[src/rtl/data_hamm_pkg.sv]
// Shared constants and syndrome table for the 20-bit data Hamming decoder.
// Parity masks, syndrome lookup and the s=21 ambiguity marker live here.
package data_hamm_pkg;

  localparam int DATA_W = 20;
  localparam int CHK_W  = 5;
  localparam int WORD_W = DATA_W + CHK_W;

  localparam logic [19:0] PAR_M0 = 20'hAAD5B;
  localparam logic [19:0] PAR_M1 = 20'h1366D;
  localparam logic [19:0] PAR_M2 = 20'h3C78E;
  localparam logic [19:0] PAR_M3 = 20'hC07F0;
  localparam logic [19:0] PAR_M4 = 20'hFF800;

  localparam logic [4:0][19:0] PAR_MASK =
    {PAR_M4, PAR_M3, PAR_M2, PAR_M1, PAR_M0};

  // d15 and d17 both produce this syndrome
  localparam logic [4:0] SYN_AMBIG = 5'd21;

  typedef enum logic [1:0] {
    SK_NONE,
    SK_CHK,
    SK_DATA,
    SK_BAD
  } syn_kind_e;

  typedef struct packed {
    syn_kind_e  kind;
    logic [4:0] pos;
  } syn_info_t;

  function automatic syn_info_t syn_lookup(
    input logic [4:0] s
  );
    syn_info_t r;
    r.kind = SK_DATA;
    r.pos  = 5'd0;
    case (s)
      5'd0:  r.kind = SK_NONE;
      5'd1,
      5'd2,
      5'd4,
      5'd8,
      5'd16: r.kind = SK_CHK;
      5'd3:  r.pos = 5'd0;
      5'd5:  r.pos = 5'd1;
      5'd6:  r.pos = 5'd2;
      5'd7:  r.pos = 5'd3;
      5'd9:  r.pos = 5'd4;
      5'd10: r.pos = 5'd5;
      5'd11: r.pos = 5'd6;
      5'd12: r.pos = 5'd7;
      5'd13: r.pos = 5'd8;
      5'd14: r.pos = 5'd9;
      5'd15: r.pos = 5'd10;
      5'd17: r.pos = 5'd11;
      5'd18: r.pos = 5'd12;
      5'd19: r.pos = 5'd13;
      5'd20: r.pos = 5'd14;
      5'd22: r.pos = 5'd16;
      5'd24: r.pos = 5'd18;
      5'd25: r.pos = 5'd19;
      SYN_AMBIG: r.kind = SK_BAD;
      default:   r.kind = SK_BAD;
    endcase
    return r;
  endfunction

endpackage

[src/rtl/data_hamm_syn.sv]
// Syndrome generator: recomputed parity XOR received check bits.
// Purely combinational.
module data_hamm_syn
  import data_hamm_pkg::*;
(
  input  logic [24:0] word,
  output logic [4:0]  syn
);

  // one XOR reduction per check bit
  always_comb begin
    syn = '0;
    for (int i = 0; i < CHK_W; i++) begin
      syn[i] = (^(word[19:0] & PAR_MASK[i]))
             ^ word[DATA_W + i];
    end
  end

endmodule

[src/rtl/data_hamm_dec.sv]
// Two-stage SEC decoder for 20-bit data with 5 check bits.
// Valid/ready on both sides, saturating corrected/error counters.
module data_hamm_dec
  import data_hamm_pkg::*;
#(
  parameter int CNT_W = 8
) (
  input  logic             clk,
  input  logic             rst_n,
  input  logic             in_valid,
  input  logic [24:0]      in_data,
  output logic             in_ready,
  output logic             out_valid,
  input  logic             out_ready,
  output logic [19:0]      out_data,
  output logic             out_corr,
  output logic             out_err,
  input  logic             cnt_clr,
  output logic [CNT_W-1:0] corr_cnt,
  output logic [CNT_W-1:0] err_cnt
);

  localparam logic [CNT_W-1:0] CNT_MAX = '1;

  logic        s1_valid;
  logic [19:0] s1_data;
  logic [4:0]  s1_syn;
  logic [4:0]  syn_in;
  logic        ld1;
  logic        ld2;
  logic        xfer;
  syn_info_t   info;
  logic [19:0] fix_mask;
  logic [19:0] nxt_data;
  logic        nxt_corr;
  logic        nxt_err;

  data_hamm_syn u_syn (
    .word (in_data),
    .syn  (syn_in)
  );

  assign ld2      = !out_valid || out_ready;
  assign ld1      = !s1_valid || ld2;
  assign in_ready = ld1;
  assign xfer     = out_valid && out_ready;

  // classify the stage-1 syndrome and build the corrected word
  always_comb begin
    info     = syn_lookup(s1_syn);
    fix_mask = '0;
    nxt_corr = 1'b0;
    nxt_err  = 1'b0;
    unique case (1'b1)
      (info.kind == SK_DATA): begin
        fix_mask = 20'd1 << info.pos;
        nxt_corr = 1'b1;
      end
      (info.kind == SK_CHK): nxt_corr = 1'b1;
      (info.kind == SK_BAD): nxt_err  = 1'b1;
      default: ;
    endcase
    nxt_data = s1_data ^ fix_mask;
  end

  // stage 1: raw data plus syndrome
  always_ff @(posedge clk) begin
    if (!rst_n) begin
      s1_valid <= 1'b0;
      s1_data  <= '0;
      s1_syn   <= '0;
    end else if (ld1) begin
      s1_valid <= in_valid;
      s1_data  <= in_data[19:0];
      s1_syn   <= syn_in;
    end
  end

  // stage 2: corrected output, held while stalled
  always_ff @(posedge clk) begin
    if (!rst_n) begin
      out_valid <= 1'b0;
      out_data  <= '0;
      out_corr  <= 1'b0;
      out_err   <= 1'b0;
    end else if (ld2) begin
      out_valid <= s1_valid;
      out_data  <= nxt_data;
      out_corr  <= nxt_corr;
      out_err   <= nxt_err;
    end
  end

  // saturating counters; clear beats increment
  always_ff @(posedge clk) begin
    if (!rst_n || cnt_clr) begin
      corr_cnt <= '0;
      err_cnt  <= '0;
    end else if (xfer) begin
      if (out_corr && corr_cnt != CNT_MAX)
        corr_cnt <= corr_cnt + 1'b1;
      if (out_err && err_cnt != CNT_MAX)
        err_cnt <= err_cnt + 1'b1;
    end
  end

endmodule
[config.mk]
export PLATFORM = ihp-sg13g2
export DESIGN_NAME = data_hamm_dec
export DESIGN_NICKNAME = d
export VERILOG_FILES = /design/src/rtl/data_hamm_pkg.sv /design/src/rtl/data_hamm_syn.sv /design/src/rtl/data_hamm_dec.sv
export SDC_FILE = /design/constraint.sdc
export NUM_CORES = 1
export LEC_CHECK = 0
export ABC_AREA = 0
export BUFFER_PORTS_ARGS = -buffer_cell sg13g2_buf_2
export CAP_MARGIN = 10
export CORE_MARGIN = 20
export CORE_UTILIZATION = 51
export DETAILED_ROUTE_END_ITERATION = 10
export GPL_TIMING_DRIVEN = 0
export PLACE_DENSITY = 0.78
export REMOVE_ABC_BUFFERS = 1
export SLEW_MARGIN = 40
export SYNTH_ARGS = -nofsm -noshare
export SYNTH_HDL_FRONTEND = slang
export SYNTH_SLANG_ARGS = --single-unit
[constraint.sdc]
create_clock -name clk -period 1.2 [get_ports clk]
set_clock_uncertainty 0.2 [all_clocks]
set_input_delay 0.12 -clock clk [delete_from_list [all_inputs] [get_ports clk]]
set_output_delay 0.12 -clock clk [all_outputs]
set_load 0.005 [all_outputs]
[ihp-sg13g2_excerpts/config.mk]
# Some lines of ihp-sg13g2/config.mk
# A value set with ?= is a default, which the design's own settings replace.
export DONT_USE_CELLS += \
sg13g2_lgcp_1 \
sg13g2_sighold \
sg13g2_slgcp_1 \
sg13g2_dfrbp_2
export IO_PLACER_V ?= Metal2
export IO_PLACER_H ?= Metal3
export MIN_ROUTING_LAYER    ?= Metal2
export MAX_ROUTING_LAYER    ?= Metal5
[ihp-sg13g2_excerpts/tech.lef]
# Some lines of ihp-sg13g2/lef/sg13g2_tech.lef
LAYER Metal2
  TYPE ROUTING ;
  DIRECTION VERTICAL ;
  PITCH 0.48 ;
  WIDTH 0.20 ;
END Metal2
LAYER Metal3
  TYPE ROUTING ;
  DIRECTION HORIZONTAL ;
  PITCH 0.42 ;
  WIDTH 0.20 ;
END Metal3
LAYER Metal4
  TYPE ROUTING ;
  DIRECTION VERTICAL ;
  PITCH 0.48 ;
  WIDTH 0.20 ;
END Metal4
LAYER Metal5
  TYPE ROUTING ;
  DIRECTION HORIZONTAL ;
  PITCH 0.42 ;
  WIDTH 0.20 ;
END Metal5
# Some lines of ihp-sg13g2/lef/sg13g2_stdcell.lef
SITE CoreSite
  CLASS CORE ;
  SIZE 0.48 BY 3.78 ;
END CoreSite
[ihp-sg13g2_excerpts/setRC.tcl]
# Some lines of ihp-sg13g2/setRC.tcl
# kohm/um and pF/um, for estimates until the routed wires are extracted.
set_layer_rc -layer Metal2 -resistance 2.53519E-03 -capacitance 1.69121E-04
set_layer_rc -layer Metal3 -resistance 1.54329E-03 -capacitance 1.82832E-04
set_layer_rc -layer Metal4 -resistance 6.31424E-04 -capacitance 1.66454E-04
set_layer_rc -layer Metal5 -resistance 6.84051E-04 -capacitance 8.57431E-05
set_wire_rc -signal -resistance 2.07259E-03 -capacitance 1.73072E-04
set_wire_rc -clock -resistance 2.48603E-03 -capacitance 1.44812E-04
[ihp-sg13g2_excerpts/cells.lib]
/* Parts of the Liberty data used for synthesis and timing (excerpt, values as in the source). It
   holds, for a selection of cell families, the type with the most instances after synthesis of the
   first run. It also covers part of the worst setup path after layout of the first run. Delay
   tables are given for some arcs of that path. The other tables are samples, cut to their first
   index points. Other cells, attributes and tables are omitted. */
/* ihp-sg13g2/lib/sg13g2_stdcell_typ_1p20V_25C.lib */
library (sg13g2_stdcell_typ_1p20V_25C) {
  delay_model : table_lookup;
  capacitive_load_unit (1,pf);
  leakage_power_unit : "1pW";
  time_unit : "1ns";
  voltage_unit : "1V";
  nom_temperature : 25;
  nom_voltage : 1.2;
  operating_conditions (sg13g2_stdcell_typ_1p20V_25C) {
    process : 1;
    temperature : 25;
    voltage : 1.2;
  }
  power_lut_template (POWER_7x7ds1) {
    variable_1 : input_transition_time;
    variable_2 : total_output_net_capacitance;
  }
  lu_table_template (TIMING_DELAY_7x7ds1) {
    variable_1 : input_net_transition;
    variable_2 : total_output_net_capacitance;
  }
  power_lut_template (passive_POWER_7x1ds1) {
    variable_1 : input_transition_time;
  }
  cell (sg13g2_and2_1) {
    area : 9.072;
    cell_leakage_power : 137.61;
    pin (X) {
      direction : "output";
      function : "(A*B)";
    }
    pin (A) {
      direction : "input";
      capacitance : 0.00254256;
    }
    pin (B) {
      direction : "input";
      capacitance : 0.00253612;
    }
  }
  cell (sg13g2_buf_8) {
    area : 23.5872;
    pin (X) {
      direction : "output";
      function : "A";
      timing () {
        related_pin : "A";
        timing_sense : positive_unate;
        timing_type : combinational;
        cell_rise (TIMING_DELAY_7x7ds1) {
          index_1 ("0.0186, 0.0966, 0.174, 0.3294, 0.6408, 1.263, 2.5074");
          index_2 ("0.001, 0.1872, 0.312, 0.5184, 0.864, 1.44, 2.4");
          values ( \
            "0.0558704, 0.128711, 0.172578, 0.244419, 0.365035, 0.565099, 0.898737", \
            "0.0936785, 0.167695, 0.211413, 0.283443, 0.403843, 0.604508, 0.938082", \
            "0.118276, 0.194256, 0.23788, 0.309986, 0.430223, 0.630608, 0.964049", \
            "0.153844, 0.234287, 0.277558, 0.348997, 0.468887, 0.668695, 1.00243", \
            "0.202884, 0.292883, 0.335451, 0.406911, 0.526009, 0.725633, 1.05896", \
            "0.269509, 0.377137, 0.419155, 0.489546, 0.608051, 0.806617, 1.13888", \
            "0.359444, 0.487487, 0.536873, 0.606497, 0.725066, 0.923544, 1.25452" \
          );
        }
      }
    }
    pin (A) {
      direction : "input";
      capacitance : 0.00856578;
    }
  }
  cell (sg13g2_dfrbpq_1) {
    area : 48.9888;
    cell_leakage_power : 510.516;
    pin (Q) {
      direction : "output";
      function : "IQ";
    }
    pin (CLK) {
      direction : "input";
      capacitance : 0.00276968;
      internal_power () {
        rise_power (passive_POWER_7x1ds1) {
          index_1 ("0.0186, 0.0966, 0.174");
          values ( \
            "0.0110468, 0.0106605, 0.0106869" \
          );
        }
      }
    }
    pin (D) {
      direction : "input";
      capacitance : 0.00141962;
    }
    pin (RESET_B) {
      direction : "input";
      capacitance : 0.00508666;
    }
    ff (IQ,IQN) {
      clear : "RESET_B'";
      clocked_on : "CLK";
      next_state : "D";
    }
  }
  cell (sg13g2_nand2_1) {
    area : 7.2576;
    cell_leakage_power : 81.2456;
    pin (Y) {
      direction : "output";
      function : "!(A*B)";
    }
    pin (A) {
      direction : "input";
      capacitance : 0.00288593;
    }
    pin (B) {
      direction : "input";
      capacitance : 0.00297812;
    }
  }
  cell (sg13g2_nor2b_2) {
    area : 12.7008;
    pin (Y) {
      direction : "output";
      function : "!(A+!B_N)";
      timing () {
        related_pin : "B_N";
        timing_sense : positive_unate;
        timing_type : combinational;
        cell_rise (TIMING_DELAY_7x7ds1) {
          index_1 ("0.0186, 0.0966, 0.174, 0.3294, 0.6408, 1.263, 2.5074");
          index_2 ("0.001, 0.0468, 0.078, 0.1296, 0.216, 0.36, 0.6");
          values ( \
            "0.0785573, 0.213982, 0.30378, 0.452294, 0.700361, 1.11411, 1.80351", \
            "0.116584, 0.252127, 0.34221, 0.490906, 0.739416, 1.15316, 1.84362", \
            "0.14183, 0.278166, 0.368214, 0.51686, 0.765546, 1.17908, 1.86885", \
            "0.178896, 0.316831, 0.406917, 0.555457, 0.803968, 1.21797, 1.90772", \
            "0.230183, 0.372619, 0.462722, 0.611102, 0.859727, 1.27363, 1.96328", \
            "0.299348, 0.451771, 0.541562, 0.690273, 0.938432, 1.35275, 2.04218", \
            "0.39223, 0.563752, 0.653312, 0.801278, 1.05065, 1.46385, 2.15312" \
          );
        }
      }
    }
    pin (A) {
      direction : "input";
      capacitance : 0.00567165;
    }
    pin (B_N) {
      direction : "input";
      capacitance : 0.00268047;
    }
  }
  cell (sg13g2_xnor2_1) {
    area : 14.5152;
    cell_leakage_power : 194.767;
    pin (Y) {
      direction : "output";
      function : "!(A^B)";
      internal_power () {
        related_pin : "B";
        rise_power (POWER_7x7ds1) {
          index_1 ("0.0186, 0.0966, 0.174");
          index_2 ("0.001, 0.0234");
          values ( \
            "0.00795466, 0.0079216", \
            "0.00761747, 0.00777512", \
            "0.00762305, 0.00778906" \
          );
        }
      }
    }
    pin (A) {
      direction : "input";
      capacitance : 0.00562179;
    }
    pin (B) {
      direction : "input";
      capacitance : 0.00508831;
    }
  }
}
### Word-level counts from Yosys, hierarchy flattened

Cells that the tools add are included.

| word-level totals | value |
|---|---|
| output and inout port bits | 40 |
| input port bits | 30 |
| word-level logic and storage cells | 71 |
| bits in registers | 65 |

| cells by class | value |
|---|---|
| bitwise operators | 6 |
| shift-type cells | 1 |
| reduce and logical (&&, ||, !) cells | 20 |
| equal/unequal tests | 28 |
| add/sub/neg operators | 2 |
| mux-type cells | 5 |

Operator list:

| operator | count |
|---|---|
| 20-bit parity | 5 |
| 5-bit one-hot mux with 17 select lines | 1 |
| 5-bit by 4-bit equality test with 1-bit output (second input constant) | 8 |
| 5-bit equality test (second input constant) | 8 |
| 5-bit by 3-bit equality test with 1-bit output (second input constant) | 4 |
| 20-bit 2-to-1 mux | 1 |
| 1-bit by 5-bit left shift with 20-bit output (first input constant) | 1 |
| 20-bit bitwise XOR | 1 |
| 18-bit OR reduction | 1 |
| 8-bit by 1-bit adder with 8-bit output (second input constant) | 2 |
| 8-bit != test (second input constant) | 2 |
| 5-bit by 2-bit equality test with 1-bit output (second input constant) | 2 |
| 2-bit one-hot mux with 3 select lines | 1 |
| 5-bit by 1-bit equality test with 1-bit output (second input constant) | 1 |
| 5-bit zero test | 1 |
| 5-bit OR reduction | 1 |
| 1-bit bitwise XOR | 5 |
| 2-bit equality test (second input constant) | 2 |
| 2-bit AND reduction | 2 |
| 1-bit logical AND | 3 |
| 1-bit zero test | 3 |
| 1-bit logical OR | 3 |
| 2-bit by 1-bit equality test with 1-bit output (second input constant) | 1 |
| 1-bit 2-to-1 mux | 2 |
| 2-bit OR reduction | 1 |

### Logic depth before layout (Yosys ltp)

Gate-level depths: netlist of the first run.

| logic depth | value |
|---|---|
| word-level depth | 6 |
| depth in mapped cells | 7 |
| mapped depth without buffers | 6 |

### By module

Synthesis of the first run repeated with hierarchy kept, for this count alone.

| unflattened totals | value |
|---|---|
| cells, all modules | 361 |
| area total of the unflattened synthesis | 6582.6 sq um |

Modules (own cells, without submodules):

| module | area each (sq um) | seq. area each (sq um) | times used | cells an instance |
|---|---|---|---|---|
| data_hamm_dec | 6016.6 | 3184.3 | 1 | 322 |
| data_hamm_syn | 566.1 | 0.0 | 1 | 39 |

### Worst setup path before layout of the first run

OpenSTA, ideal clock, no wires.

| timing path | value |
|---|---|
| path kind | flip-flop to flip-flop |
| start | register out_valid |
| end | register err_cnt[6] |
| arrival time | 986 ps |
| path slack | -111 ps |
| data required time | 875 ps |
| stages on the path, launching flop included | 8 |
| path buffers | 1 |
| path through | dfrbpq_1 > and3_2 > and4_1 > buf_8 > and4_1 > nor2_1 > a21oi_1 > nor2b_1 |

| between the ends | value |
|---|---|
| word-level cells in the longest chain between the ends | 2 |

RTL lines:

| item | RTL line | source |
|---|---|---|
| start, declared | data_hamm_dec.sv:13 | `output logic out_valid,` |
| start signal, assigned | data_hamm_dec.sv:87 | `out_valid <= s1_valid;` |
| 1-bit logical AND | data_hamm_dec.sv:46 | `assign xfer = out_valid && out_ready;` |
| 2-bit AND reduction (no line) | n/a |  |
| end signal, assigned | data_hamm_dec.sv:103 | `err_cnt <= err_cnt + 1'b1;` |
| end, declared | data_hamm_dec.sv:20 | `output logic [CNT_W-1:0] err_cnt` |

Every way passes these cells.
A chain may end at the register's enable or synchronous reset.

### Worst setup path after layout of the first run

| timing path | value |
|---|---|
| start | register out_valid |
| end | register s1_data[5] |

| between the ends | value |
|---|---|
| word-level cells in the longest chain between the ends | 3 |

RTL lines:

| item | RTL line | source |
|---|---|---|
| 1-bit zero test | data_hamm_dec.sv:43 | `assign ld2 = !out_valid \|\| out_ready;` |
| 1-bit logical OR | data_hamm_dec.sv:43 |  |
| 1-bit logical OR | data_hamm_dec.sv:44 | `assign ld1 = !s1_valid \|\| ld2;` |
| end signal, assigned | data_hamm_dec.sv:74 | `s1_data <= in_data[19:0];` |
| end, declared | data_hamm_dec.sv:26 | `logic [19:0] s1_data;` |

Every way passes these cells.

### The excerpt's cells in the synthesized netlist of the first run

Cells by type:

| cell type | count | area of all instances (sq um) |
|---|---|---|
| dfrbpq_1 | 65 | 3184.3 |
| xnor2_1 | 52 | 754.8 |
| and2_1 | 45 | 408.2 |
| nand2_1 | 28 | 203.2 |
| buf_8 | 1 | 23.6 |
| types not in the excerpt (21) | 176 | 1847.1 |
| total | 367 | 6421.2 |

### Worst setup path after layout of the first run, arc by arc

Extracted parasitics: loads include the wires, and delays are computed at the effective capacitance, not at the whole load.

| launch | value |
|---|---|
| path kind | flip-flop to flip-flop |
| clock arrival at the launching flip-flop | 0.3302 ns |

Arcs:

| cell type | arc | edges | wire delay to the input (ns) | slew at the input (ns) | load (pF) | arc delay (ns) |
|---|---|---|---|---|---|---|
| dfrbpq_2 | CLK to Q | rise to rise | 0.0000 | 0.0315 | 0.0087 | 0.1858 |
| nor2b_2 | B_N to Y | rise to rise | 0.0001 | 0.0325 | 0.0186 | 0.1373 |
| buf_8 | A to X | rise to rise | 0.0004 | 0.0926 | 0.0238 | 0.1008 |
| buf_16 | A to X | rise to rise | 0.0003 | 0.0282 | 0.0123 | 0.0628 |
| nand2_2 | B to Y | rise to fall | 0.0002 | 0.0176 | 0.0124 | 0.0580 |
| buf_8 | A to X | fall to fall | 0.0001 | 0.0592 | 0.0282 | 0.0919 |
| buf_1 | A to X | fall to fall | 0.0002 | 0.0268 | 0.0159 | 0.0928 |
| buf_8 | A to X | fall to fall | 0.0003 | 0.0576 | 0.0358 | 0.0938 |
| buf_4 | A to X | fall to fall | 0.0003 | 0.0292 | 0.0286 | 0.0866 |
| mux2_1 | S to X | fall to rise | 0.0002 | 0.0355 | 0.0051 | 0.1356 |
| and2_1 | B to X | rise to rise | 0.0000 | 0.0405 | 0.0043 | 0.0897 |

| end of the path | value |
|---|---|
| arrival time | 1.4674 ns |
| data required time | 1.2149 ns |
| path slack | -0.2524 ns |

==> results.cfg, run 1 <==
[die]
initial_core_util_pct = 54.2
die_y_um = 152
die_width_um = 152
io_pins = 70
dieArea_um2 = 23200
core.rowCount = 28
tapCellCount = 0
core_um2 = 11800

[cells_and_area]
final_area_um2 = 9370
drive_gt1_share_pct = 25.6
area_growth_pct = 46.0
num_antenna_cells = 0
nets = 630
nFillCells = 443

[critical_path]
rr_endpoint = s1_data[5]
reg2reg_from = out_valid
worst-r2r-setup-slack_ns = -0.25
ff2ff_path_depth = 10
setup.worst_path.start = out_valid
path_class = reg -> reg
cp.arrival_ns = 1.47
endpoint = s1_data[5]
path_delay_family = buffers and inverters
cp-end-kind = register
worst_path_max_delay_cell = dfrbpq_2
cp_num_buf_inv = 6
cp.required_ns = 1.21
start_kind = register
crit_cells = 10
critPathMaxFanout = 4
cp_common_cell = buf_8
max_stage_delay_ns = 0.19
path_cells = nor2b_2 > buf_8 > buf_16 > nand2_2 > buf_8 > buf_1 > buf_8 > buf_4 > mux2_1 > and2_1

[global_routing]
grt_use_total_pct = 8.29
antenna_found_initial = 0
grt_overflow = 0
grt_max_degree = 17
grt_first_pass_wirelength_um = 21600
grt_pass1_vias = 3191

[pwr]
clkPwrFrac_pct = 28.0
p_leak_uw = 0.237
internal_power_uw = 4780
switching_power_uw = 1270
seqPwrFrac_pct = 53.1
power_frac_comb_pct = 19.0
peakVddDrop_mv = 5.61
power_density_nw_per_um2 = 645
swShare_pct = 21.0

[detailed_routing]
drt-metal2-wl_um = 8060
vias_per_cell = 5.40
metal4_length_um = 1030
via_count = 3308
drc_errors = 0
wl_per_cell_um = 24.2
routed_wl_um = 14900
drt_iter0_markers = 209
dr.pass1.iters = 4
wl_metal3_um = 5760
ant_nets = 0

[sta]
maxSlewViolCount = 0
finalSetupViolCount = 52
maxSlewHeadroom_pct = 90.9
finalCritPeriodShare_pct = 121
period_minus_slack_ns = 1.45
clock.fmax_ghz = 0.689
rsz0062_at_grt = yes
worstMarginPinSlew_ns = 0.228
hold_viol = 0
fin_hold_ws_ns = 0.0100
drv_fanout = 1
finalWorstSetupSlack_ns = -0.252
setup_tns_ns = -6.78

[clocking]
htree_levels = 4
clkSlewWorstSetupHoldPaths_ns = 0.03
cts_tree = built
root_buffer = buf_4
insertion_delay_ns = 0.33
cts_sinks = 65
cts_buffers = 17
ctsLongestPathBuffers = 2

[logic_synthesis]
synth_top_area_share_pct = 49.6
yosysTopAreaCell = dfrbpq_1
ys_warn_count = 1
syn_area_um2 = 6420
synth.area.mux_share_pct = 7.06
synthXorXnorAreaFrac_pct = 13.3
syn_avg_cell_area_um2 = 17.5
seq_area_frac_synth_pct = 49.6
netlist_instances = 367
synth.ff_latch_count = 65
synthSimpleGateAreaFrac_pct = 21.7
synth_area_leaders = dfrbpq_1, xnor2_1, mux2_1
synth_compound_area_share_pct = 5.37
synth.distinct_cells = 26
synth_comb_area_leader = simple AND/OR/NAND/NOR gates

[placement]
hpwl_um = 9680
placed_cell_area_um2 = 7560
globalplace.congestion = 0.541
post-place-ws_ns = -0.878
io_buffers = 69

[status]
violations = max-fanout violations, negative setup slack
status = complete, but fails checks

[flow_run]
max-cap-violations = 0

[worst_hold_path]
worstHoldPathType = in -> reg
cell usage in the layout, fill, tap and decap left out, types with 13 or more instances in the layout:
| cell | count |
|---|---|
| and2_1 | 45 |
| buf_1 | 46 |
| buf_2 | 76 |
| buf_8 | 30 |
| dfrbpq_1 | 56 |
| dlygate4sd3_1 | 24 |
| inv_1 | 18 |
| mux2_1 | 25 |
| nand2_1 | 25 |
| nor2_1 | 13 |
| o21ai_1 | 25 |
| tiehi | 65 |
| xnor2_1 | 52 |
kinds of logic after synthesis:
| kind of cell | after synthesis |
|---|---|
| simple gates | 156 |
| compound gates | 38 |
| mux | 25 |
| other cells | 1 |
| xor+xnor | 59 |
| flops | 65 |
| buf+inv | 23 |
power by group through the flow:
stage	sequential, µW	combinational [µW]	clock (µW)
floorplan	3220	442	0
global placement	3240	621	0
detailed placement	3220	697	0
CTS	3210	886	1710
global route	3220	1210	1810
finish	3210	1150	1690
timing repair:
action | CTS | global route
hold buffers | 24 | 0
endpoints found under the hold margin | 40 | 0
gates resized for setup | 66 | 41
pin swaps | 11 | 20
setup buffers | 25 | 26
endpoints found under the setup margin | 57 | 61
registers in the layout, indices dropped and copies added, names as in the netlist:
signal     flops
out_valid      1
s1_syn         5
s1_data       20
out_err        1
out_data      20
s1_valid       1
out_corr       1
err_cnt        8
corr_cnt       8
per-layer routing:
metal | GRT usage, % | share of wire (%) | up-vias
Metal1 | - | - | 1697
Metal2 | 22.7 | 54 | 1466
Metal3 | 11.3 | 39 | 143
Metal4 | 0.649 | 7.0 | 2
Metal5 | 0 | 0.047 | -
cells in the mapped netlist, drive strengths merged:
| master | count |
|---|---|
| dfrbpq | 65 |
| xnor2 | 52 |
| and2 | 45 |
| nand2 | 28 |
| mux2 | 25 |
| o21ai | 25 |
| nor2 | 24 |
| buf | 19 |
| a21oi | 13 |
| nor3 | 13 |
| nand3 | 10 |
| xor2 | 7 |
| and4 | 6 |
| nand2b | 6 |
| nand4 | 6 |
| nor2b | 6 |
| nor4 | 5 |
| inv | 4 |
| and3 | 2 |
| nand3b | 2 |
| or2 | 2 |
| or3 | 1 |
| tiehi | 1 |
final cells by class:
type | instances | area (µm²) | share of cell area [%]
Clock buffer | 17 | 392 | 4.18
Clock inverter | 15 | 81.6 | 0.871
Timing Repair Buffer | 169 | 2000 | 21.3
Sequential cell | 65 | 3200 | 34.1
Inverter | 4 | 34.5 | 0.368
Tie cell | 65 | 472 | 5.03
Multi-Input combinational cell | 278 | 3190 | 34.1
how the worst min path moves through the flow:
| stage | startpoint | to | slack [ns] | depth (start not counted) |
|---|---|---|---|---|
| floorplan | rst_n | out_valid | 0.005 | 2 |
| global placement | in_valid | s1_valid | 0.08 | 3 |
| detailed placement | in_valid | s1_valid | 0.08 | 3 |
| CTS | rst_n | out_err | 0.001 | 4 |
| global route | rst_n | out_data[3] | 0.02 | 4 |
| finish | rst_n | out_err | 0.01 | 4 |
worst min-delay path, cell delays in order:
cell	delay [ns]
buf_2	0.06
buf_1	0.11
buf_1	0.13
and2_1	0.08
through the flow:
stage | utilization [%] | power (µW) | instances
4_1_cts | 75.9 | 5810 | 590
6_report | 79.2 | 6050 | 613
3_5_place_dp | 63.9 | 3920 | 510
2_1_floorplan | - | 3660 | 412
3_3_place_gp | 62.1 | 3860 | 481
5_1_grt | 79.2 | 6240 | 613
No activity file was read; power rests on OpenSTA's default activity.
==> run 2, diff against run 1 <==
- CTS_CLUSTER_DIAMETER: not set -> 40
- SYNTH_HIERARCHICAL: not set -> 1
==> results.cfg, run 2 <==
[sta]
clock.fmax_ghz = 0.784
finalSetupViolCount = 24
worstMarginPinSlew_ns = 0.254
maxSlewHeadroom_pct = 89.9
finalWorstSetupSlack_ns = -0.0757
maxSlewViolCount = 0
hold_viol = 0
finalCritPeriodShare_pct = 106
period_minus_slack_ns = 1.28
rsz0062_at_grt = yes
drv_fanout = 1

[flow_run]
max-cap-violations = 0

[pwr]
power_frac_comb_pct = 16.6
p_leak_uw = 0.290
seqPwrFrac_pct = 54.7
power_density_nw_per_um2 = 661
swShare_pct = 20.3
clkPwrFrac_pct = 28.7
peakVddDrop_mv = 6.86
switching_power_uw = 1200
internal_power_uw = 4690

[die]
dieArea_um2 = 23600
io_pins = 70
die_width_um = 154
tapCellCount = 0
die_y_um = 154
core.rowCount = 29
initial_core_util_pct = 53.0
core_um2 = 12400

[logic_synthesis]
synth_area_leaders = dfrbpq_1, xnor2_1, mux2_1
synth_top_area_share_pct = 48.4
synthFlopType = dfrbpq_1
synthTopCellsByCount = dfrbpq_1, xnor2_1, a21oi_1
synth_most_common_cell = dfrbpq_1
seq_area_frac_synth_pct = 48.4
netlist_instances = 361
ys_warn_count = 4
synth.distinct_cells = 29
synth.ff_latch_count = 65
yosysTopAreaCell = dfrbpq_1
syn_avg_cell_area_um2 = 18.2
syn_area_um2 = 6580

[placement]
globalplace.congestion = 0.511
io_buffers = 69
post-place-ws_ns = -0.591
hpwl_um = 9490
placed_cell_area_um2 = 7550

[cells_and_area]
multi_input_comb_area_um2 = 3120
nets = 601
final_common_cell = buf_2
reg_top3 = out_data x20, s1_data x20
regArea_um2 = 3190
nFillCells = 544
drive_gt1_share_pct = 22.9
area_growth_pct = 35.3
num_antenna_cells = 0
most-common-layout-cells = buf_2, tiehi, dfrbpq_1
final_area_um2 = 8900

[global_routing]
grt_overflow = 0
grt_first_pass_wirelength_um = 20200
grt_use_total_pct = 7.61
grt_pass1_vias = 3125
antenna_found_initial = 0
grt_max_degree = 17

[clocking]
ctsLongestPathBuffers = 2
root_buffer = buf_4
cts_sinks = 65
cts_tree = built
htree_levels = 4
cts_buffers = 17
clkSlewWorstSetupHoldPaths_ns = 0.03
insertion_delay_ns = 0.33

[detailed_routing]
wl_per_cell_um = 23.3
metal4_length_um = 333
wl_metal3_um = 5660
dr.pass1.iters = 4
routed_wl_um = 13600
ant_nets = 0
vias_per_cell = 5.28
via_count = 3086
drt_iter0_markers = 129
drc_errors = 0
drt-metal2-wl_um = 7600

[critical_path]
path_class = reg -> reg
start_kind = register
cp-end-kind = register
critPathMaxFanout = 8
path_delay_family = simple AND/OR/NAND/NOR gates
cp.arrival_ns = 1.29
cp_num_buf_inv = 3
max_stage_delay_ns = 0.20
path_cells = nor2b_2 > nand2_2 > buf_8 > buf_1 > buf_8 > mux2_1 > and2_1
cp_common_cell = buf_8
worst_path_max_delay_cell = dfrbpq_2
worst-r2r-setup-slack_ns = -0.08
cp.required_ns = 1.21

[status]
violations = max-fanout violations, negative setup slack
status = complete, but fails checks

[worst_hold_path]
worstHoldPathType = in -> reg
-- run 2: cells by family after synthesis --
| group | count (synthesis) | synth area share [%] |
|---|---|---|
| other | 1 | 0.110 |
| XOR/XNOR | 58 | 12.8 |
| AND/OR/NAND/NOR | 124 | 17.2 |
| AO/OA/AOI/OAI | 59 | 8.19 |
| buffers and inverters | 26 | 5.46 |
| flip-flops | 65 | 48.4 |
| multiplexers | 28 | 7.91 |
-- run 2: worst register-to-register path, delay by kind of cell (launching register included) --
kind,cells,stage delay [ns]
muxes,1,0.14
buffers and inverters,3,0.28
DFF,1,0.20
and+or+nand+nor,3,0.34
-- run 2: final timing paths --
| kind | cells after the start | to | start |
|---|---|---|---|
| worst max-delay path | 7 | s1_syn[2] | out_valid |
| worst max register to register | 7 | s1_syn[2] | out_valid |
| worst min-delay path | 5 | out_data[0] | rst_n |
| worst min register to register | 2 | err_cnt[0] | err_cnt[0] |
-- run 2: through the flow --
stage	power, µW	hold WS [ns]	util, %	instances	TNS (ns)
CTS	5800	-0.00240	69.8	574	-1.28
detailed placement	4000	0.0952	60.8	502	-11.48
finish	5890	0.0155	71.7	584	-1.34
global route	6100	0.0194	71.7	584	-3.20
floorplan	3720	0.00461	-	403	-8.49
global placement	3940	0.0837	59.1	472	-28.23
-- run 2: power by group through the flow --
stage               Sequential, µW  Clock [µW]  Combinational (µW)
floorplan                     3250           0                 466
global placement              3290           0                 641
detailed placement            3220           0                 784
CTS                           3190        1710                 895
global route                  3230        1820                1050
finish                        3220        1690                 978
-- run 2: repair_timing --
item | in CTS | in global routing
setup buffers | 16 | 11
setup endpoints to repair | 52 | 53
resized for setup | 23 | 33
gates cloned | 0 | 0
endpoints found under the hold margin | 34 | 0
hold buffers | 26 | 0
pin swaps | 5 | 8
-- run 2: per-layer routing --
layer   vias up  share of wire [%]  GRT usage, %
Metal1     1646                  -             -
Metal2     1389                 56          19.9
Metal3       51                 42          11.6
Metal4        0                2.4             0
Metal5        -                  0             0
-- run 2: area by class of cell --
class | count | share of cell area [%]
repair buffers | 149 | 18.2
inverters | 4 | 0.245
clock buffers | 17 | 4.40
tie cells | 65 | 5.30
multi-input cells | 269 | 35.1
flip-flops and latches | 65 | 35.9
clock inverters | 15 | 0.917
